[src/rtl/branch_predictor.sv]
// Direct-mapped tagged BTB with 2-bit saturating counters and mispredict detection.
// Optional BP_STATS_EN adds saturating branch / mispredict counters.
module branch_predictor #(
    parameter int INDEX_BITS = 6,
    parameter int TAG_BITS   = 8
) (
    input  logic        clk,
    input  logic        reset,
    input  logic [31:0] fetch_pc,
    output logic        pred_taken,
    output logic [31:0] pred_target,
    input  logic        update_en,
    input  logic [31:0] update_pc,
    input  logic [2:0]  update_branch,
    input  logic        actual_outcome,
    input  logic [31:0] update_target,
    input  logic        update_pred_taken,
    input  logic [31:0] update_pred_target,
    output logic        mispredict
`ifdef BP_STATS_EN
    ,
    output logic [31:0] branch_count,
    output logic [31:0] mispredict_count
`endif
);

    localparam int ENTRIES = 1 << INDEX_BITS;
    localparam int TAG_LO  = INDEX_BITS + 2;
    localparam int TAG_HI  = INDEX_BITS + TAG_BITS + 1;

    logic [ENTRIES-1:0]  valid_tbl;
    logic [1:0]          ctr_tbl [ENTRIES];
    logic [TAG_BITS-1:0] tag_tbl [ENTRIES];
    logic [31:0]         tgt_tbl [ENTRIES];

    logic [INDEX_BITS-1:0] fetch_idx, upd_idx;
    logic [TAG_BITS-1:0]   fetch_tag, upd_tag;
    logic                  fetch_hit, upd_hit, upd;
    logic                  pc_unused;

    function automatic logic [1:0] ctr_step(input logic [1:0] c, input logic taken);
        if (taken)
            return (c == 2'b11) ? c : c + 2'd1;
        else
            return (c == 2'b00) ? c : c - 2'd1;
    endfunction

    function automatic logic [31:0] sat_inc32(input logic [31:0] v);
        return (v == 32'hFFFF_FFFF) ? v : v + 32'd1;
    endfunction

    assign fetch_idx = fetch_pc[INDEX_BITS+1:2];
    assign fetch_tag = fetch_pc[TAG_HI:TAG_LO];
    assign upd_idx   = update_pc[INDEX_BITS+1:2];
    assign upd_tag   = update_pc[TAG_HI:TAG_LO];
    assign pc_unused = ^{fetch_pc[31:TAG_HI+1], fetch_pc[1:0],
                         update_pc[31:TAG_HI+1], update_pc[1:0]};

    // Prediction reads the pre-edge table; writes become visible next cycle.
    assign fetch_hit   = valid_tbl[fetch_idx] && (tag_tbl[fetch_idx] == fetch_tag);
    assign pred_taken  = fetch_hit && ctr_tbl[fetch_idx][1];
    assign pred_target = pred_taken ? tgt_tbl[fetch_idx] : fetch_pc + 32'd4;

    assign upd        = update_en && (update_branch != 3'b000);
    assign upd_hit    = valid_tbl[upd_idx] && (tag_tbl[upd_idx] == upd_tag);
    assign mispredict = upd && ((update_pred_taken != actual_outcome) ||
                                (actual_outcome && (update_pred_target != update_target)));

    always_ff @(posedge clk) begin
        if (reset) begin
            valid_tbl <= '0;
            for (int i = 0; i < ENTRIES; i++)
                ctr_tbl[i] <= 2'b01;
        end else if (upd) begin
            if (upd_hit) begin
                ctr_tbl[upd_idx] <= ctr_step(ctr_tbl[upd_idx], actual_outcome);
            end else if (actual_outcome) begin
                valid_tbl[upd_idx] <= 1'b1;
                ctr_tbl[upd_idx]   <= 2'b10;
            end
        end
    end

    // Tag/target are meaningless while the entry is invalid, so they carry no reset.
    always_ff @(posedge clk) begin
        if (upd && actual_outcome) begin
            tag_tbl[upd_idx] <= upd_tag;
            tgt_tbl[upd_idx] <= update_target;
        end
    end

`ifdef BP_STATS_EN
    always_ff @(posedge clk) begin
        if (reset) begin
            branch_count     <= '0;
            mispredict_count <= '0;
        end else begin
            if (upd)
                branch_count <= sat_inc32(branch_count);
            if (mispredict)
                mispredict_count <= sat_inc32(mispredict_count);
        end
    end
`endif

endmodule

[config.mk]
export PLATFORM = ihp-sg13g2
export DESIGN_NAME = branch_predictor
export DESIGN_NICKNAME = d
export VERILOG_FILES = /design/src/rtl/branch_predictor.sv
export SDC_FILE = /design/constraint.sdc
export NUM_CORES = 2
export LEC_CHECK = 0
export BUFFER_PORTS_ARGS = -buffer_cell sg13g2_buf_2
export CAP_MARGIN = 15
export CORE_MARGIN = 22
export CORE_UTILIZATION = 30
export CTS_BUF_LIST = sg13g2_buf_4 sg13g2_buf_8
export CTS_CLUSTER_SIZE = 8
export DETAILED_ROUTE_END_ITERATION = 8
export PLACE_DENSITY = 0.59
export RECOVER_POWER = 50
export SYNTH_ARGS = -nofsm -noshare
export SYNTH_HDL_FRONTEND = slang
export SYNTH_SLANG_ARGS = --single-unit
[constraint.sdc]
create_clock -name clk -period 2.4 [get_ports clk]
set_clock_uncertainty 0.2 [all_clocks]
set_input_delay 0.12 -clock clk [delete_from_list [all_inputs] [get_ports clk]]
set_output_delay 0.12 -clock clk [all_outputs]
set_load 0.1 [all_outputs]
==> key figures <==
STA
  • Min Tclk post-route: 3.379 ns
  • Max-fanout violation count: 6
  • Setup TNS: -396.30 ns
  • Final setup margin: -0.9790 ns
  • Hold Slack: 0.09328 ns
  • Final Hold Violating Endpoints: 0
  • Fmax achieved: 295.9 MHz
  • Count of final setup violators: 1907
  • Share of the clock period used by the worst path after layout: 140.8%
  • Remaining max-slew budget at the tightest pin: 66.69%
  • RSZ-0062 raised after global routing: true
  • Slew at the pin closest to its max-slew limit: 0.8351 ns
  • Pins over their slew limit: 0

Critical path
  • CP max-delay cell: sg13g2_buf_2
  • Buffer and inverter count on the worst path: 8
  • Stage delay of the slowest cell on the critical path: 0.40 ns
  • Critical path arrival: 3.06 ns
  • Critical path, cell by cell: buf_2 > buf_1 > buf_2 > buf_1 > mux4_1 > mux2_1 > nor2_1 > a21oi_1 > xnor2_1 > and4_2 > buf_8 > buf_8 > buf_16 > mux2_2 > buf_16
  • WS Path Type: in -> out
  • Kind of end point of the critical path: output port
  • Cell family with most CP delay: buffers and inverters
  • Largest fanout on the critical path: 8
  • Critical path data required time: 2.08 ns
  • Sort of element at the start of the critical path: primary input

Clock network
  • Clock Pin Slew Worst Setup and Hold Paths: 0.03 ns
  • Clock Root Buffer: sg13g2_buf_8
  • Buffer depth of the longest clock path: 4
  • CTS H-tree lvls: 6
  • TritonCTS clock tree: done
  • Number of clock sinks seen by CTS: 2752
  • Insertion delay of the later-clocked pin in the worst-skew pair: 0.64 ns
  • Clock buffer count from CTS: 415

Final layout
  • Post-layout instance area: 0.3020 mm^2
  • Fin nets: 14340
  • Fraction of layout instances using a drive strength above 1: 12.50%
  • Synth-to-Final Area Change: 23.65%

Placement
  • Total of buffers placed on input and output ports: 151
  • Placed wire-length estimate: 520500 um
  • Worst slack at placement: -1.242 ns
  • RePlAce Congestion: 0.5103
  • Placed standard-cell area: 0.2910 mm^2

Die
  • Initial core utilization: 30.10%
  • Standard-cell row count: 238
  • Height of the chip: 946.3 um
  • Die X: 946.3 um
  • I/O pin count: 170
  • Placeable core region: 0.8114 mm^2
  • Floorplan die area: 0.8956 mm^2
  • Taps Inserted: 0

Route
  • Routed length per placed instance: 46.96 um
  • Iter 0 DRT Violations: 5249
  • Length of routed wiring on Metal2: 328300 um
  • Residual antenna-violating net count after detailed routing: 0
  • Remaining DRCs: 0
  • Routed length on Metal4: 19740 um
  • Length of the first detailed-routing pass in iterations: 5
  • Routed vias/inst: 6.236
  • Metal3 routed wirelength: 319700 um
  • Drt total wl: 670500 um
  • Vias: 89040
  • Top Metal Used: Metal5

Logic synthesis
  • Synth Area per Inst: 26.82 um^2
  • Count of unique library cells instantiated by Yosys: 38
  • Summed instance area of the synthesized netlist: 0.2443 mm^2
  • Most instantiated flip-flop cell in the synthesis netlist: sg13g2_dfrbpq_1
  • Sequential fraction of the synthesis area: 55.19%
  • Synth warnings: 1
  • Cell count after synthesis: 9106
  • Flip-flop and latch count after synthesis: 2752

Global routing
  • Vias in the first global route: 94040
  • Initial antenna violation count: 35
  • GR Util All Layers: 9.267%
  • Pin count of the biggest net entering global routing: 17
  • First-pass GRT wire length: 905500 um
  • Overflow left after global routing: 0

Power and ir drop
  • Proportion of power drawn by combinational gates: 8.8%
  • Net switching power of the design: 17.46 mW
  • Sw frac: 17.00%
  • Power share of the sequential group: 65.6%
  • Maximum VDD drop: 12.12 mV
  • Total Power: 102.7 mW
  • Internal portion of total power: 85.23 mW
  • Pwr Density: 340.1 mW/mm^2
  • Leakage power summed over all cells: 33890 nW
  • Clock share of power: 25.7%

Hold path
  • Hold Path Class: reg -> reg

Outcome
  • Result of the run: finished, violations left
  • Violated checks: fanout limit, setup timing

Run
  • Maximum capacitance violations: 0
## cell type report
class	instances	area (um^2)
multi-input cells	5157	98740
flip-flops and latches	2752	134800
clock inverters	7	38.10
diodes	25	136.1
tie cells	2752	19970
fillers	48530	509400
repair buffers	3081	37300
clock buffers	456	10760
inverters	48	266.7
## cell usage in the layout (no fill, tap or decap), types with 54 or more instances in the layout
| cell | instances |
|---|---|
| sg13g2_a22oi_1 | 138 |
| sg13g2_nand4_1 | 56 |
| sg13g2_buf_1 | 1849 |
| sg13g2_mux4_1 | 881 |
| sg13g2_a21oi_2 | 100 |
| sg13g2_a221oi_1 | 95 |
| sg13g2_buf_16 | 180 |
| sg13g2_nand2_1 | 209 |
| sg13g2_o21ai_1 | 220 |
| sg13g2_and2_1 | 56 |
| sg13g2_nand2b_1 | 60 |
| sg13g2_a21oi_1 | 69 |
| sg13g2_tiehi | 2752 |
| sg13g2_inv_1 | 54 |
| sg13g2_dfrbpq_1 | 2742 |
| sg13g2_buf_4 | 187 |
| sg13g2_nand3_1 | 129 |
| sg13g2_nor2_1 | 153 |
| sg13g2_buf_2 | 461 |
| sg13g2_mux2_1 | 2675 |
| sg13g2_buf_8 | 762 |
| sg13g2_dlygate4sd3_1 | 97 |
## cell families (layout without fill, tap and decap cells)
kind of cell / Yosys count / after routing / share of synthesized area [%]
flip-flops: 2752 / 2752 / 55.19
buffers and inverters: 1196 / 3592 / 4.668
AND/OR/NAND/NOR: 818 / 818 / 2.911
other: 1 / 2777 / 0.002971
XOR/XNOR: 72 / 72 / 0.4279
multiplexers: 3589 / 3589 / 33.86
AO/OA/AOI/OAI: 678 / 678 / 2.938
## through the flow
step	std cells	utilization, %
2_1_floorplan	11860	-
3_3_place_gp	13630	35.86
3_5_place_dp	13630	35.86
4_1_cts	14210	37.51
5_1_grt	14270	37.22
6_report	14280	37.23
## state kept, by name, indices dropped and copies added (netlist names)
signal and flops:
tgt_tbl 2048, ctr_tbl 128, tag_tbl 512, valid_tbl 64
## worst paths after layout
kind | from | end | slack [ns] | cells after the start
min | ctr_tbl[19][0] | ctr_tbl[19][0] | 0.09 | 2
max | fetch_pc[4] | pred_target[10] | -0.98 | 15
min reg2reg | ctr_tbl[19][0] | ctr_tbl[19][0] | 0.09 | 2
max reg2reg | tag_tbl[36][0] | ctr_tbl[39][0] | -0.25 | 18
## tightest hold or removal path, cell delays in order, from the launching register on
cell             delay (ns)
sg13g2_dfrbpq_1        0.17
sg13g2_inv_1           0.03
sg13g2_a22oi_1         0.05
## timing repair
| item | 4_1_cts | 5_1_grt |
|---|---|---|
| pin swaps | 72 | 74 |
| hold buffers | 89 | 8 |
| endpoints found under the hold margin | 1779 | 37 |
| resized for setup | 126 | 165 |
| endpoints found under the setup margin | 225 | 228 |
| gates cloned | 0 | 0 |
| setup buffers | 37 | 46 |
## layer usage
metal | up-vias | track usage (%)
Metal4 | 88 | 0.2196
Metal5 | - | 0.1180
Metal3 | 1920 | 16.26
Metal1 | 44550 | -
Metal2 | 42490 | 20.82
## cell usage after synthesis (all sizes together), types with 5 or more instances
master  number  area, um^2
a221oi      95        1379
nand2b      62       573.4
nand2      219        1608
inv         48       266.7
nor2b       34       308.4
nor2       164        1190
mux2      2708       49130
a21oi      169        1593
mux4       881       33570
nand3b       5       63.50
a22oi      138        1497
nor3        42       410.1
nand4       56       609.6
and2        56       508.0
and4        12       176.0
a21o        56       711.2
buf       1148       11130
dfrbpq    2752      134800
xnor2       39       566.1
xor2        33       479.0
nor4        17       228.6
or3          8       101.6
nand3      129        1170
and3        10       127.0
o21ai      220        1996
## power groups by stage
stage / registers (mW) / logic, mW / clock network (mW)
floorplan: 67.6 / 6.10 / 0
detailed placement: 68.0 / 8.68 / 0
global route: 67.5 / 9.62 / 27.9
CTS: 67.4 / 8.92 / 26.2
global placement: 68.0 / 8.62 / 0
finish: 67.4 / 9.01 / 26.3
Note: power is estimated with default switching activity, not from simulation.
